==> src/rtl/rf_wport_if.sv <==
// rf_wport_if
//   Bundle between the two writeback requesters, the write-port arbiter and
//   the register file.
//   Requester A (ALU/result path):        a_valid, a_addr, a_data -> ; <- a_ready
//   Requester B (load/multi-cycle path):  b_valid, b_addr, b_data -> ; <- b_ready
//   Register-file side (all registered):  rf_we, rf_waddr, rf_wdata, wsel
//   Status:                               busy (either buffer holds a write)
//   master: the requester/register-file side; slave: the arbiter.
interface rf_wport_if #(
  parameter int unsigned AW = 5,
  parameter int unsigned DW = 32
);
  logic          a_valid;
  logic          a_ready;
  logic [AW-1:0] a_addr;
  logic [DW-1:0] a_data;
  logic          b_valid;
  logic          b_ready;
  logic [AW-1:0] b_addr;
  logic [DW-1:0] b_data;
  logic          rf_we;
  logic [AW-1:0] rf_waddr;
  logic [DW-1:0] rf_wdata;
  logic          wsel;
  logic          busy;

  modport master (
    output a_valid, a_addr, a_data,
    output b_valid, b_addr, b_data,
    input  a_ready, b_ready,
    input  rf_we, rf_waddr, rf_wdata, wsel, busy
  );

  modport slave (
    input  a_valid, a_addr, a_data,
    input  b_valid, b_addr, b_data,
    output a_ready, b_ready,
    output rf_we, rf_waddr, rf_wdata, wsel, busy
  );
endinterface

==> src/rtl/rf_wport_arbiter.sv <==
// rf_wport_arbiter
//   Shares the single register-file write port between requester A
//   (ALU/result) and requester B (load/multi-cycle). Each requester has a
//   one-entry buffer; buffered writes are issued round-robin onto registered
//   rf_we/rf_waddr/rf_wdata, with wsel steering the datapath address mux
//   (0 = A path, 1 = B path).
// Ports:
//   clk    - system clock, all state on the rising edge
//   rst_n  - synchronous active-low reset, drops all pending writes
//   wp     - rf_wport_if slave modport (handshakes, write port, busy)
module rf_wport_arbiter #(
  parameter int unsigned AW = 5,
  parameter int unsigned DW = 32
) (
  input  logic        clk,
  input  logic        rst_n,
  rf_wport_if.slave   wp
);

  typedef enum logic {
    REQ_A = 1'b0,
    REQ_B = 1'b1
  } req_e;

  // Requester buffers
  logic          full_a_q, full_a_d;
  logic [AW-1:0] addr_a_q, addr_a_d;
  logic [DW-1:0] data_a_q, data_a_d;
  logic          full_b_q, full_b_d;
  logic [AW-1:0] addr_b_q, addr_b_d;
  logic [DW-1:0] data_b_q, data_b_d;

  // Round-robin pointer: who was granted most recently
  req_e          last_q, last_d;

  // Registered write port
  logic          rf_we_q, rf_we_d;
  logic [AW-1:0] rf_waddr_q, rf_waddr_d;
  logic [DW-1:0] rf_wdata_q, rf_wdata_d;
  logic          wsel_q, wsel_d;

  logic          same_addr;
  logic          grant_a, grant_b;
  logic          ready_a, ready_b;
  logic          acc_a, acc_b;

  // Grants look only at registered buffer state so that ready never depends
  // on valid. On a same-address collision A always goes first, so B's value
  // is the one left in the register file.
  always_comb begin
    same_addr = (addr_a_q == addr_b_q);
    grant_a   = full_a_q & (~full_b_q | same_addr | (last_q == REQ_B));
    grant_b   = full_b_q & ~grant_a;
    ready_a   = ~full_a_q | grant_a;
    ready_b   = ~full_b_q | grant_b;
    acc_a     = wp.a_valid & ready_a;
    acc_b     = wp.b_valid & ready_b;
  end

  // Buffer next state: an accept refills the slot even while it drains.
  always_comb begin
    full_a_d = full_a_q;
    addr_a_d = addr_a_q;
    data_a_d = data_a_q;
    full_b_d = full_b_q;
    addr_b_d = addr_b_q;
    data_b_d = data_b_q;

    if (grant_a) full_a_d = 1'b0;
    if (acc_a) begin
      full_a_d = 1'b1;
      addr_a_d = wp.a_addr;
      data_a_d = wp.a_data;
    end

    if (grant_b) full_b_d = 1'b0;
    if (acc_b) begin
      full_b_d = 1'b1;
      addr_b_d = wp.b_addr;
      data_b_d = wp.b_data;
    end
  end

  // Issue: a write to register 0 uses its slot but never raises rf_we.
  always_comb begin
    last_d     = last_q;
    rf_we_d    = 1'b0;
    rf_waddr_d = rf_waddr_q;
    rf_wdata_d = rf_wdata_q;
    wsel_d     = wsel_q;

    if (grant_a) begin
      last_d     = REQ_A;
      rf_we_d    = (addr_a_q != '0);
      rf_waddr_d = addr_a_q;
      rf_wdata_d = data_a_q;
      wsel_d     = 1'b0;
    end else if (grant_b) begin
      last_d     = REQ_B;
      rf_we_d    = (addr_b_q != '0);
      rf_waddr_d = addr_b_q;
      rf_wdata_d = data_b_q;
      wsel_d     = 1'b1;
    end
  end

  always_ff @(posedge clk) begin
    if (!rst_n) begin
      full_a_q   <= 1'b0;
      addr_a_q   <= '0;
      data_a_q   <= '0;
      full_b_q   <= 1'b0;
      addr_b_q   <= '0;
      data_b_q   <= '0;
      last_q     <= REQ_B;
      rf_we_q    <= 1'b0;
      rf_waddr_q <= '0;
      rf_wdata_q <= '0;
      wsel_q     <= 1'b0;
    end else begin
      full_a_q   <= full_a_d;
      addr_a_q   <= addr_a_d;
      data_a_q   <= data_a_d;
      full_b_q   <= full_b_d;
      addr_b_q   <= addr_b_d;
      data_b_q   <= data_b_d;
      last_q     <= last_d;
      rf_we_q    <= rf_we_d;
      rf_waddr_q <= rf_waddr_d;
      rf_wdata_q <= rf_wdata_d;
      wsel_q     <= wsel_d;
    end
  end

  assign wp.a_ready  = ready_a;
  assign wp.b_ready  = ready_b;
  assign wp.rf_we    = rf_we_q;
  assign wp.rf_waddr = rf_waddr_q;
  assign wp.rf_wdata = rf_wdata_q;
  assign wp.wsel     = wsel_q;
  assign wp.busy     = full_a_q | full_b_q;

endmodule
==> src/flat_wrapper.sv <==
// flat-port wrapper written by rule: the top's interface ports become plain ports
module rf_wport_arbiter_flat 
#(
  parameter int unsigned AW = 5,
  parameter int unsigned DW = 32
)
  (clk, rst_n, wp_a_valid, wp_a_addr, wp_a_data, wp_b_valid, wp_b_addr, wp_b_data, wp_a_ready, wp_b_ready, wp_rf_we, wp_rf_waddr, wp_rf_wdata, wp_wsel, wp_busy);
  rf_wport_if #(.AW(AW), .DW(DW)) wp_i ();
  input  logic clk;
  input  logic rst_n;
  input wire logic [$bits(wp_i.a_valid)-1:0] wp_a_valid;
  input wire logic [$bits(wp_i.a_addr)-1:0] wp_a_addr;
  input wire logic [$bits(wp_i.a_data)-1:0] wp_a_data;
  input wire logic [$bits(wp_i.b_valid)-1:0] wp_b_valid;
  input wire logic [$bits(wp_i.b_addr)-1:0] wp_b_addr;
  input wire logic [$bits(wp_i.b_data)-1:0] wp_b_data;
  output wire logic [$bits(wp_i.a_ready)-1:0] wp_a_ready;
  output wire logic [$bits(wp_i.b_ready)-1:0] wp_b_ready;
  output wire logic [$bits(wp_i.rf_we)-1:0] wp_rf_we;
  output wire logic [$bits(wp_i.rf_waddr)-1:0] wp_rf_waddr;
  output wire logic [$bits(wp_i.rf_wdata)-1:0] wp_rf_wdata;
  output wire logic [$bits(wp_i.wsel)-1:0] wp_wsel;
  output wire logic [$bits(wp_i.busy)-1:0] wp_busy;
  assign wp_i.a_valid = wp_a_valid;
  assign wp_i.a_addr = wp_a_addr;
  assign wp_i.a_data = wp_a_data;
  assign wp_i.b_valid = wp_b_valid;
  assign wp_i.b_addr = wp_b_addr;
  assign wp_i.b_data = wp_b_data;
  assign wp_a_ready = wp_i.a_ready;
  assign wp_b_ready = wp_i.b_ready;
  assign wp_rf_we = wp_i.rf_we;
  assign wp_rf_waddr = wp_i.rf_waddr;
  assign wp_rf_wdata = wp_i.rf_wdata;
  assign wp_wsel = wp_i.wsel;
  assign wp_busy = wp_i.busy;
  rf_wport_arbiter #(.AW(AW), .DW(DW)) u_core (.clk(clk), .rst_n(rst_n), .wp(wp_i));
endmodule
==> config.mk <==
export PLATFORM = ihp-sg13g2
export DESIGN_NAME = rf_wport_arbiter_flat
export DESIGN_NICKNAME = d
export VERILOG_FILES = /design/src/rtl/rf_wport_if.sv /design/src/rtl/rf_wport_arbiter.sv /design/src/flat_wrapper.sv
export SDC_FILE = /design/constraint.sdc
export NUM_CORES = 1
export LEC_CHECK = 0
export BUFFER_PORTS_ARGS = -buffer_cell sg13g2_buf_2
export CORE_MARGIN = 18
export CORE_UTILIZATION = 42
export CTS_CLUSTER_SIZE = 6
export DETAILED_ROUTE_END_ITERATION = 8
export PLACE_DENSITY = 0.72
export SLEW_MARGIN = 20
export SYNTH_ARGS = -nofsm -noshare
export SYNTH_HDL_FRONTEND = slang
export SYNTH_SLANG_ARGS = --single-unit
==> constraint.sdc <==
create_clock -name clk -period 1.2 [get_ports clk]
set_clock_uncertainty 0.05 [all_clocks]
set_input_delay 0.12 -clock clk [delete_from_list [all_inputs] [get_ports clk]]
set_output_delay 0.12 -clock clk [all_outputs]
set_load 0.01 [all_outputs]
-- Word-level counts from Yosys, hierarchy flattened
Cells that the tools add are included.
- bits of input ports: 78
- word-level logic and storage cells: 43
- flip-flop bits (word level): 116
- output and inout port bits: 42
- equality and inequality tests: 1
- bitwise logic cells: 13
- muxes and demuxes: 12
- reduce and logical (&&, ||, !) cells: 6
- operator list (operator ; count):
    two-way mux 32 bit ; 2
    two-way mux 5 bit ; 2
    nonzero test 5 bit ; 2
    two-way mux 1 bit ; 8
    nonzero test 2 bit ; 3
    equality test 5 bit ; 1
    bitwise OR 1 bit ; 5
    AND 1 bit ; 4
    NOT 1 bit ; 4
    OR reduction 2 bit ; 1

-- Longest topological paths before layout
Gate-level depths: netlist (run 1).
- depth after elaboration: 9
- mapped depth: 8
- depth with buffers taken out: 5

-- Worst setup path after synthesis (run 1)
OpenSTA, ideal clock, no wires.
- path kind: reg-to-reg
- from: register u_core.addr_a_q[1]
- to: register u_core.data_b_q[10]
- clock period less this slack: 1157 ps
- path buffers: 3
- library setup time: 132 ps
- arrival: 975 ps
- setup slack: 43 ps
- data required time: 1018 ps
- cell stages (with the launch flop): 9
- cells stage by stage: dfrbpq_1 -> xor2_1 -> nor3_1 -> a221oi_1 -> buf_4 -> buf_16 -> buf_16 -> nand2b_1 -> a21oi_2
- word-level cells in the longest chain between the ends: 8
- RTL lines (item ; line ; text):
    start: declaration ; rf_wport_arbiter.sv:27 ; logic [AW-1:0] addr_a_q, addr_a_d;
    start signal: assignment ; rf_wport_arbiter.sv:122 ; addr_a_q <= addr_a_d;
    equality test 5 bit ; rf_wport_arbiter.sv:51 ; same_addr = (addr_a_q == addr_b_q);
    bitwise OR 1 bit (2 in series) ; rf_wport_arbiter.sv:52 ; grant_a = full_a_q & (~full_b_q | same_addr | (last_q == REQ_B));
    AND 1 bit ; rf_wport_arbiter.sv:52 ;
    NOT 1 bit ; rf_wport_arbiter.sv:53 ; grant_b = full_b_q & ~grant_a;
    AND 1 bit ; rf_wport_arbiter.sv:53 ;
    bitwise OR 1 bit ; rf_wport_arbiter.sv:55 ; ready_b = ~full_b_q | grant_b;
    AND 1 bit ; rf_wport_arbiter.sv:57 ; acc_b = wp.b_valid & ready_b;
    end signal: assignment ; rf_wport_arbiter.sv:126 ; data_b_q <= data_b_d;
    end: declaration ; rf_wport_arbiter.sv:31 ; logic [DW-1:0] data_b_q, data_b_d;
Every way passes these cells.
A chain may end at the register's enable or synchronous reset.

-- Worst setup path after layout (run 1)
- from: register u_core.addr_a_q[3]
- to: register u_core.rf_waddr_q[4] (netlist: u_core.wp.rf_waddr[4])
- word-level cells in the longest chain between the ends: 7
- elaborated cells on any way between the ends: 8
- classes of those cells: eq/ne: 1; mux: 1; bitwise: 5; reduce/logical: 1
- RTL lines (item ; line ; text):
    equality test 5 bit (*) ; rf_wport_arbiter.sv:51 ;
    bitwise OR 1 bit (*) (2 in series) ; rf_wport_arbiter.sv:52 ;
    AND 1 bit (*) ; rf_wport_arbiter.sv:52 ;
    NOT 1 bit ; rf_wport_arbiter.sv:53 ;
    AND 1 bit ; rf_wport_arbiter.sv:53 ;
    nonzero test 2 bit (no line) ; -- ;
    end signal: assignment ; rf_wport_arbiter.sv:129 ; rf_waddr_q <= rf_waddr_d;
    end: declaration ; rf_wport_arbiter.sv:38 ; logic [AW-1:0] rf_waddr_q, rf_waddr_d;
Mark *: on every way between the ends. The rest lies on a longest branch, timed or not.

==> results.json, run 1 <==
{
  "yosysMostFrequentCell": "a21oi_1",
  "power_mw": 13.0,
  "dr.pass1.iters": 4,
  "busiest_layer": "Metal2",
  "fillers": 1028,
  "numCtsBuffers": 49,
  "post-route-min-period_ps": 1400,
  "floorplan.initialDensity_pct": 42.8,
  "grt_pass1_wl_mm": 37.4,
  "hold_violations": 0,
  "first_iter_violations": 279,
  "synth_top_area_cell": "dfrbpq_1",
  "cts_tree": "built",
  "clk_latency_ps": 370,
  "grtUsagemetal2_pct": 22.8,
  "die_w_um": 193,
  "cp-start-kind": "flop",
  "finalNetCount": 1099,
  "ys_warn_count": 1,
  "antenna_found_initial": 0,
  "maxSlewViolCount": 0,
  "grt-ovfl-total": 0,
  "rsz0062_at_grt": "yes",
  "dpl_cell_area_um2": 12700,
  "layout-drive-gt1-share_pct": 36.6,
  "hold_class": "in -> reg",
  "clk_path_buf_depth": 3,
  "grt_pass1_vias": 5563,
  "layout.cells.non_filler": 1031,
  "synth_commonest_cells": "a21oi_1, dfrbpq_1, nand2_1",
  "viasPerCell": 5.03,
  "fp.coreArea_um2": 24300,
  "violations": "fanout limit, setup timing",
  "boundaryPins": 120,
  "dr_total_vias": 5190,
  "crit_path_frequent_cell": "buf_8",
  "grt_usage_pct": 8.82,
  "synth-seq-cells": 116,
  "relSlewSlack_pct": 91.3,
  "io_buffers": 119,
  "synth_area_um2": 10400,
  "use_metal3_pct": 13.4,
  "drv_cap": 0,
  "setup_viol_count_final": 115,
  "drc": 0,
  "synth_top_area_share_pct": 54.8,
  "grtUsagemetal4_pct": 0.0120,
  "syn_inst": 574,
  "die_h_um": 193,
  "dp.final_hpwl_mm": 16.5,
  "required_ps": 1380,
  "clk_pin_slew_worst_paths_ps": 20,
  "cp_cell_sequence": "xor2_1 > nor3_2 > buf_2 > buf_1 > buf_8 > a21o_2 > buf_8 > buf_8 > a21oi_1 > a21oi_1",
  "yosysSeqAreaShare_pct": 54.8,
  "worst_slew_pin_slew_ps": 219,
  "max_freq_mhz": 714,
  "syn_to_final_growth_pct": 64.4,
  "path_class": "reg -> reg",
  "synth.area.top_cells": "dfrbpq_1, a21oi_1, nand2b_1, nand2_1, a21oi_2",
  "yosysUniqueCellTypes": 24,
  "gp_congestion": 0.542,
  "slowest_delay_ps": 180,
  "clockRootBuffer": "buf_8",
  "fin_crit_sh_pct": 117,
  "critPathCaptureType": "flop",
  "ant_nets": 0,
  "routedWlPerCell_um": 24.0,
  "rows": 41,
  "fin_area_um2": 17100,
  "cp.arrival_ps": 1580,
  "timing.final.ws_setup_ps": -201,
  "avgSynthCellArea_um2": 18.1,
  "die-area_um2": 37300,
  "power.density_nw_per_um2": 760,
  "cp_slowest_cell": "dfrbpq_2",
  "totalWireLength_mm": 24.7,
  "grt_max_degree": 17,
  "htreeDepth": 5,
  "dp.cells": 867,
  "path_max_fanout": 8,
  "status": "finished with violations",
  "synth_ff_type": "dfrbpq_1",
  "power_leakage_nw": 639,
  "n_tap_cell": 0,
  "postLayoutCoreUtil_pct": 70.4,
  "numClockSinks": 116,
  "drv_fanout": 1,
  "antenna_cells": 0,
  "vdd_ir_drop_max_uv": 16000
}
[layout by cell type, fill, tap and decap left out, types with 2 or more instances in the layout]
master         synthesis  final
a21oi_1              119     86
dlygate4sd3_1          0     76
buf_2                  3    136
xor2_1                 5      5
inv_1                  6     17
nor2_1                 5      3
buf_8                 13     60
nand2_2               30     48
a21oi_2               33     66
tiehi                  1    116
nand2b_1              75     73
buf_1                 21     56
buf_4                  4      7
dfrbpq_2               0      6
nand2_1               82     64
nor3_2                 1      2
nor3_1                 7      6
nor2_2                 0      2
a21o_2                 0      2
buf_16                 7     43
o21ai_1               39     39
nand2b_2               0      2
dfrbpq_1             116    110
[worst max-delay path: cells and delay by family, from the launching register on]
family          cells  cell delay [ps]
buf+inv             5              470
simple gates        1              130
compound gates      3              320
xor+xnor            1              110
flops               1              180
[layer usage]
metal   vias up  wire length (um)
Metal1     2811                 -
Metal2     2294             14200
Metal3       85             10100
Metal4        0               450
Metal5        -                 0
[cell families (layout without fill, tap and decap cells)]
logic type | after synthesis | after routing | share of synthesized area (%)
buf+inv | 54 | 396 | 8.62
simple gates | 204 | 204 | 17.0
compound gates | 194 | 194 | 18.8
other cells | 1 | 116 | 0.0699
flops | 116 | 116 | 54.8
xor+xnor | 5 | 5 | 0.699
[through the flow]
stage | TNS, ps | worst slack, ps | hold WS (ps)
2_1_floorplan | 0 | 42.7 | 169
3_5_place_dp | -8780 | -274 | 229
5_1_grt | -21240 | -267 | 69.7
4_1_cts | -2940 | -151 | 52.3
3_3_place_gp | -1710 | -86.6 | 227
6_report | -12160 | -201 | 72.2
[what timing repair did]
action | 4_1_cts | 5_1_grt
setup buffers | 24 | 10
pin swaps | 46 | 53
hold buffers | 76 | 0
setup endpoints to repair | 111 | 117
hold endpoints to repair | 76 | 0
gates resized for setup | 83 | 71
[cell type report]
type	count	area, um^2	share of cell area, %
inverters	6	34.5	0.202
clock inverters	12	65.3	0.383
multi-input cells	403	4080	23.9
clock buffers	49	1500	8.82
repair buffers	329	4840	28.4
flip-flops and latches	116	5690	33.4
tie cells	116	842	4.93
[registers in the layout, indices dropped and copies added (netlist names), 5 cells and up]
name                cells
u_core.addr_a_q         5
u_core.addr_b_q         5
u_core.data_b_q        32
u_core.data_a_q        32
u_core.wp.rf_wdata     32
u_core.wp.rf_waddr      5
[where the power goes]
part           internal (mW)  switching [mW]
Clock                   3.97            1.60
Sequential              5.58           0.101
Combinational          0.998           0.711
Total                   10.5            2.41
[final timing paths]
kind / cells past startpoint / slack, ps / end / startpoint
worst min-delay path: 3 / 70 / u_core.data_b_q[28] / rst_n
worst max-delay path: 10 / -200 / u_core.wp.rf_waddr[4] / u_core.addr_a_q[3]
worst min register to register: 2 / 240 / u_core.wp.rf_wdata[15] / u_core.data_b_q[15]
worst max register to register: 10 / -200 / u_core.wp.rf_waddr[4] / u_core.addr_a_q[3]
No activity file was read; power rests on OpenSTA's default activity.
==> run 2, diff against run 1 <==
==> constraint.sdc (replaced) <==
create_clock -name clk -period 1.2 [get_ports clk]
set_clock_uncertainty 0.05 [all_clocks]
set_input_delay 0.12 -clock clk [delete_from_list [all_inputs] [get_ports clk]]
set_output_delay 0.12 -clock clk [all_outputs]
set_load 0.05 [all_outputs]
==> run 2 against run 1 <==
Effect of this change: the flow still finishes with violations (fanout limit, setup timing); via count rose by 1.2%; routed wire length rose by 0.22%; global-route usage rose by 0.092 points; power rose by 0.93%; hold slack improved by 170 ps; critical endpoint is now wp_b_ready.
==> results.json, run 2 (synthesis results as in run 1) <==
{
  "grt_pass1_wl_mm": 37.3,
  "worst_slew_pin_slew_ps": 263,
  "timing.final.ws_setup_ps": -175,
  "gp_congestion": 0.547,
  "cp_slowest_cell": "dfrbpq_2",
  "dp.final_hpwl_mm": 16.3,
  "p_int_mw": 10.5,
  "clk_pin_slew_worst_paths_ps": 20,
  "cp-start-kind": "flop",
  "maxSlewViolCount": 0,
  "layout-drive-gt1-share_pct": 40.3,
  "post-route-min-period_ps": 1380,
  "multi_input_area_um2": 4310,
  "path_class": "reg -> out",
  "drv_cap": 0,
  "numCtsBuffers": 49,
  "grt-ovfl-total": 0,
  "wl_metal3_mm": 9.98,
  "cp_cell_sequence": "xor2_1 > nor3_2 > buf_2 > a21oi_2 > nand2b_2 > buf_8",
  "syn_to_final_growth_pct": 63.3,
  "layout_common_cells": "buf_2, tiehi, dfrbpq_1, a21oi_2, dlygate4sd3_1",
  "max_freq_mhz": 727,
  "boundaryPins": 120,
  "die_w_um": 193,
  "mostFrequentLayoutCell": "buf_2",
  "setup_viol_count_final": 116,
  "clockRootBuffer": "buf_8",
  "htreeDepth": 5,
  "violations": "fanout limit, setup timing",
  "fp.coreArea_um2": 24300,
  "slowest_delay_ps": 190,
  "antenna_cells": 0,
  "path_buf_inv": 2,
  "hold_slack_ps": 239,
  "power.density_nw_per_um2": 772,
  "path_max_fanout": 2,
  "first_iter_violations": 291,
  "clk_latency_ps": 370,
  "floorplan.initialDensity_pct": 42.8,
  "dr.pass1.iters": 4,
  "totalWireLength_mm": 24.8,
  "top_layer": "Metal4",
  "routedWlPerCell_um": 24.1,
  "hold_class": "reg -> reg",
  "grt_pass1_vias": 5583,
  "cp.arrival_ps": 1210,
  "dr_total_vias": 5254,
  "hold_violations": 0,
  "p_comb_share_pct": 14.1,
  "power_leakage_nw": 642,
  "ant_nets": 0,
  "numClockSinks": 116,
  "required_ps": 1030,
  "finalNetCount": 1096,
  "n_tap_cell": 0,
  "cts_tree": "built",
  "io_buffers": 119,
  "antenna_found_initial": 0,
  "viasPerCell": 5.11,
  "postLayoutCoreUtil_pct": 69.9,
  "wl_metal4_um": 527,
  "clk_path_buf_depth": 3,
  "drc": 0,
  "die-area_um2": 37300,
  "swShare_pct": 19.7,
  "pwr-share-seq_pct": 43.4,
  "grt_usage_pct": 8.91,
  "clock_power_share_pct": 42.5,
  "p_switching_mw": 2.58,
  "status": "finished with violations",
  "metal2Wirelength_mm": 14.3,
  "drv_fanout": 1,
  "grt_max_degree": 17,
  "dpl_cell_area_um2": 12700,
  "fin_crit_sh_pct": 115,
  "regArea_um2": 5690,
  "fin_area_um2": 17000,
  "rsz0062_at_grt": "yes",
  "critPathCaptureType": "output pin",
  "die_h_um": 193,
  "relSlewSlack_pct": 89.5,
  "fillers": 1028,
  "rows": 41,
  "cp_top_family": "simple AND/OR/NAND/NOR gates",
  "vdd_ir_drop_max_uv": 11100
}
-- run 2: final cells by class --
| cell class | instances | share of cell area [%] |
|---|---|---|
| Sequential cell | 116 | 33.6 |
| Inverter | 6 | 0.203 |
| Clock inverter | 12 | 0.385 |
| Tie cell | 116 | 4.97 |
| Multi-Input combinational cell | 403 | 25.5 |
| Clock buffer | 49 | 8.87 |
| Timing Repair Buffer | 326 | 26.5 |
-- run 2: worst register-to-register path: cells and delay by family (launching register included) --
family                    cells  stage delay (ps)
AOI/OAI and AO/OA             3              280
xor gates and xnor gates      1              110
buffers and inverters         5              500
DFF                           1              190
and+or+nand+nor               1              120
-- run 2: worst paths after layout --
path / start / endpoint / slack (ps) / cells past startpoint
min reg2reg: u_core.data_b_q[27] / u_core.wp.rf_wdata[27] / 240 / 2
max reg2reg: u_core.addr_a_q[4] / u_core.wp.rf_wdata[21] / -170 / 10
min: u_core.data_b_q[27] / u_core.wp.rf_wdata[27] / 240 / 2
max: u_core.addr_a_q[4] / wp_b_ready / -180 / 6
-- run 2: through the flow --
| stage | worst slack [ps] | instances | setup TNS [ps] | power (mW) |
|---|---|---|---|---|
| 2_1_floorplan | 42.7 | 689 | 0 | 6.55 |
| 3_3_place_gp | -39.0 | 856 | -1030 | 6.96 |
| 3_5_place_dp | -81.5 | 856 | -3740 | 6.98 |
| 4_1_cts | -168 | 1004 | -6640 | 12.9 |
| 5_1_grt | -239 | 1028 | -16210 | 13.5 |
| 6_report | -175 | 1028 | -9810 | 13.1 |
-- run 2: repair_timing --
item | in CTS | in global routing
hold buffers | 77 | 0
cloned | 0 | 0
setup buffers | 10 | 24
pin swaps | 124 | 19
hold endpoints to repair | 77 | 0
endpoints found under the setup margin | 102 | 117
gates resized for setup | 96 | 71
-- run 2: power groups by stage --
stage / combinational (mW) / sequential [mW] / clock [mW]
finish: 1.84 / 5.68 / 5.56
global route: 1.96 / 5.70 / 5.80
CTS: 1.65 / 5.68 / 5.60
detailed placement: 1.27 / 5.70 / 0
global placement: 1.26 / 5.70 / 0
floorplan: 0.693 / 5.85 / 0
-- run 2: routing by layer --
layer / track usage (%) / vias up
Metal5: 0 / -
Metal1: - / 2809
Metal4: 0.0719 / 0
Metal3: 13.4 / 97
Metal2: 23.2 / 2348
==> run 3, diff against run 2 <==
--- a/config.mk
+++ b/config.mk
@@ -6,11 +6,14 @@
 export NUM_CORES = 1
 export LEC_CHECK = 0
 export BUFFER_PORTS_ARGS = -buffer_cell sg13g2_buf_2
+export CORE_ASPECT_RATIO = 0.8
 export CORE_MARGIN = 18
 export CORE_UTILIZATION = 42
+export CTS_CLUSTER_DIAMETER = 40
 export CTS_CLUSTER_SIZE = 6
 export DETAILED_ROUTE_END_ITERATION = 8
 export PLACE_DENSITY = 0.72
+export RECOVER_POWER = 25
 export SLEW_MARGIN = 20
 export SYNTH_ARGS = -nofsm -noshare
 export SYNTH_HDL_FRONTEND = slang
==> run 3 against run 2 <==
Effect of this change: the run still ends with fanout limit, setup timing unresolved; sequential share of layout area grew 1.1 points; non-clock buffer count decreased by 13; via count down 2.7%; final cell count down 1.3%; fmax down 4.1%; core utilization is 1.2 points lower; setup slack worse by 58 ps; highest routed layer unchanged.
==> results.json, run 3 (synthesis results as in run 1) <==
{
  "path_max_fanout": 8,
  "place_ws_ps": -331,
  "post-route-min-period_ps": 1430,
  "layout.cells.non_filler": 1015,
  "floorplan.initialDensity_pct": 43.5,
  "setup_tns_ps": -16080,
  "drv_cap": 0,
  "drc": 0,
  "grt_pass1_vias": 5297,
  "grt-ovfl-total": 0,
  "cts_tree": "built",
  "numCtsBuffers": 49,
  "hold_slack_ps": 238,
  "required_ps": 1390,
  "vdd_ir_drop_max_uv": 25700,
  "io_buffers": 119,
  "fin_crit_sh_pct": 119,
  "syn_to_final_growth_pct": 57.9,
  "layout_common_cells": "buf_2, tiehi, dfrbpq_1, a21oi_1, dlygate4sd3_1",
  "clockRootBuffer": "buf_8",
  "hold_violations": 0,
  "grt_pass1_wl_mm": 35.1,
  "antenna_cells": 0,
  "cp-start-kind": "flop",
  "status": "finished with violations",
  "maxSlewViolCount": 0,
  "relSlewSlack_pct": 90.5,
  "fp.coreArea_um2": 23800,
  "routedWlPerCell_um": 23.6,
  "power_leakage_nw": 631,
  "die-area_um2": 37400,
  "htreeDepth": 5,
  "totalWireLength_mm": 24.0,
  "grt_max_degree": 17,
  "power_mw": 12.9,
  "boundaryPins": 120,
  "die_w_um": 212,
  "clk_path_buf_depth": 3,
  "viasPerCell": 5.04,
  "rows": 36,
  "die_h_um": 177,
  "numClockSinks": 116,
  "cp.arrival_ps": 1620,
  "finalNetCount": 1083,
  "mostFrequentLayoutCell": "buf_2",
  "timing.final.ws_setup_ps": -234,
  "hold_class": "reg -> reg",
  "antenna_found_initial": 0,
  "dp.final_hpwl_mm": 16.3,
  "grt_usage_pct": 8.19,
  "dr_total_vias": 5112,
  "n_tap_cell": 0,
  "path_class": "reg -> reg",
  "first_iter_violations": 229,
  "power.density_nw_per_um2": 786,
  "worst_slew_pin_slew_ps": 239,
  "layout-drive-gt1-share_pct": 34.5,
  "ant_nets": 0,
  "drv_fanout": 1,
  "critPathCaptureType": "flop",
  "dp.cells": 854,
  "clk_pin_slew_worst_paths_ps": 20,
  "setup_viol_count_final": 115,
  "max_freq_mhz": 698,
  "gp_congestion": 0.512,
  "dr.pass1.iters": 4,
  "rsz0062_at_grt": "yes",
  "violations": "fanout limit, setup timing",
  "clk_latency_ps": 360
}
[run 3: metrics by stage]
stage | cell area, um^2 | utilization, %
after floorplan | 11200 | -
after global placement | 12500 | 52.4
after detailed placement | 12500 | 52.5
after CTS | 15500 | 65.2
after global routing | 16400 | 68.7
final | 16400 | 68.7
[run 3: final cells by class]
class / count / area [um^2]
fillers: 1072 / 7450
flip-flops and latches: 116 / 5690
repair buffers: 313 / 4180
multi-input cells: 403 / 4080
clock buffers: 49 / 1500
tie cells: 116 / 842
clock inverters: 12 / 65.3
inverters: 6 / 38.1
[run 3: path summary, 6_finish.rpt]
path / from / end / slack [ps] / cells after the start
worst max-delay path: u_core.addr_b_q[2] / u_core.data_b_q[25] / -230 / 10
worst min-delay path: u_core.data_b_q[24] / u_core.wp.rf_wdata[24] / 240 / 2
worst max register to register: u_core.addr_b_q[2] / u_core.data_b_q[25] / -230 / 10
worst min register to register: u_core.data_b_q[24] / u_core.wp.rf_wdata[24] / 240 / 2
[run 3: per-layer routing]
metal,global-route usage (%),up-vias,part of all wire [%],routed length [um]
Metal1,-,2784,-,-
Metal2,20.4,2245,56,13400
Metal3,13.2,83,42,10200
Metal4,0,0,1.6,383
Metal5,0,-,0,0
[run 3: power breakdown]
| part | switching [mW] | internal, mW |
|---|---|---|
| Sequential | 0.101 | 5.57 |
| Combinational | 0.834 | 0.853 |
| Clock | 1.54 | 3.97 |
| Total | 2.48 | 10.4 |
[run 3: worst max-delay path, stage by stage (launching register included)]
cell and delay, ps:
dfrbpq_1 200, xor2_1 160, nor3_2 70, buf_2 90, buf_1 70, a221oi_1 190, buf_2 160, buf_8 100
buf_16 80, nand2b_1 80, a21oi_2 50
[run 3: repair_timing]
| action | in CTS | in global routing |
|---|---|---|
| hold endpoints to repair | 77 | 0 |
| setup endpoints to repair | 106 | 115 |
| setup buffers | 9 | 18 |
| hold buffers | 77 | 0 |
| pin swaps | 5 | 67 |
| resized for setup | 29 | 105 |
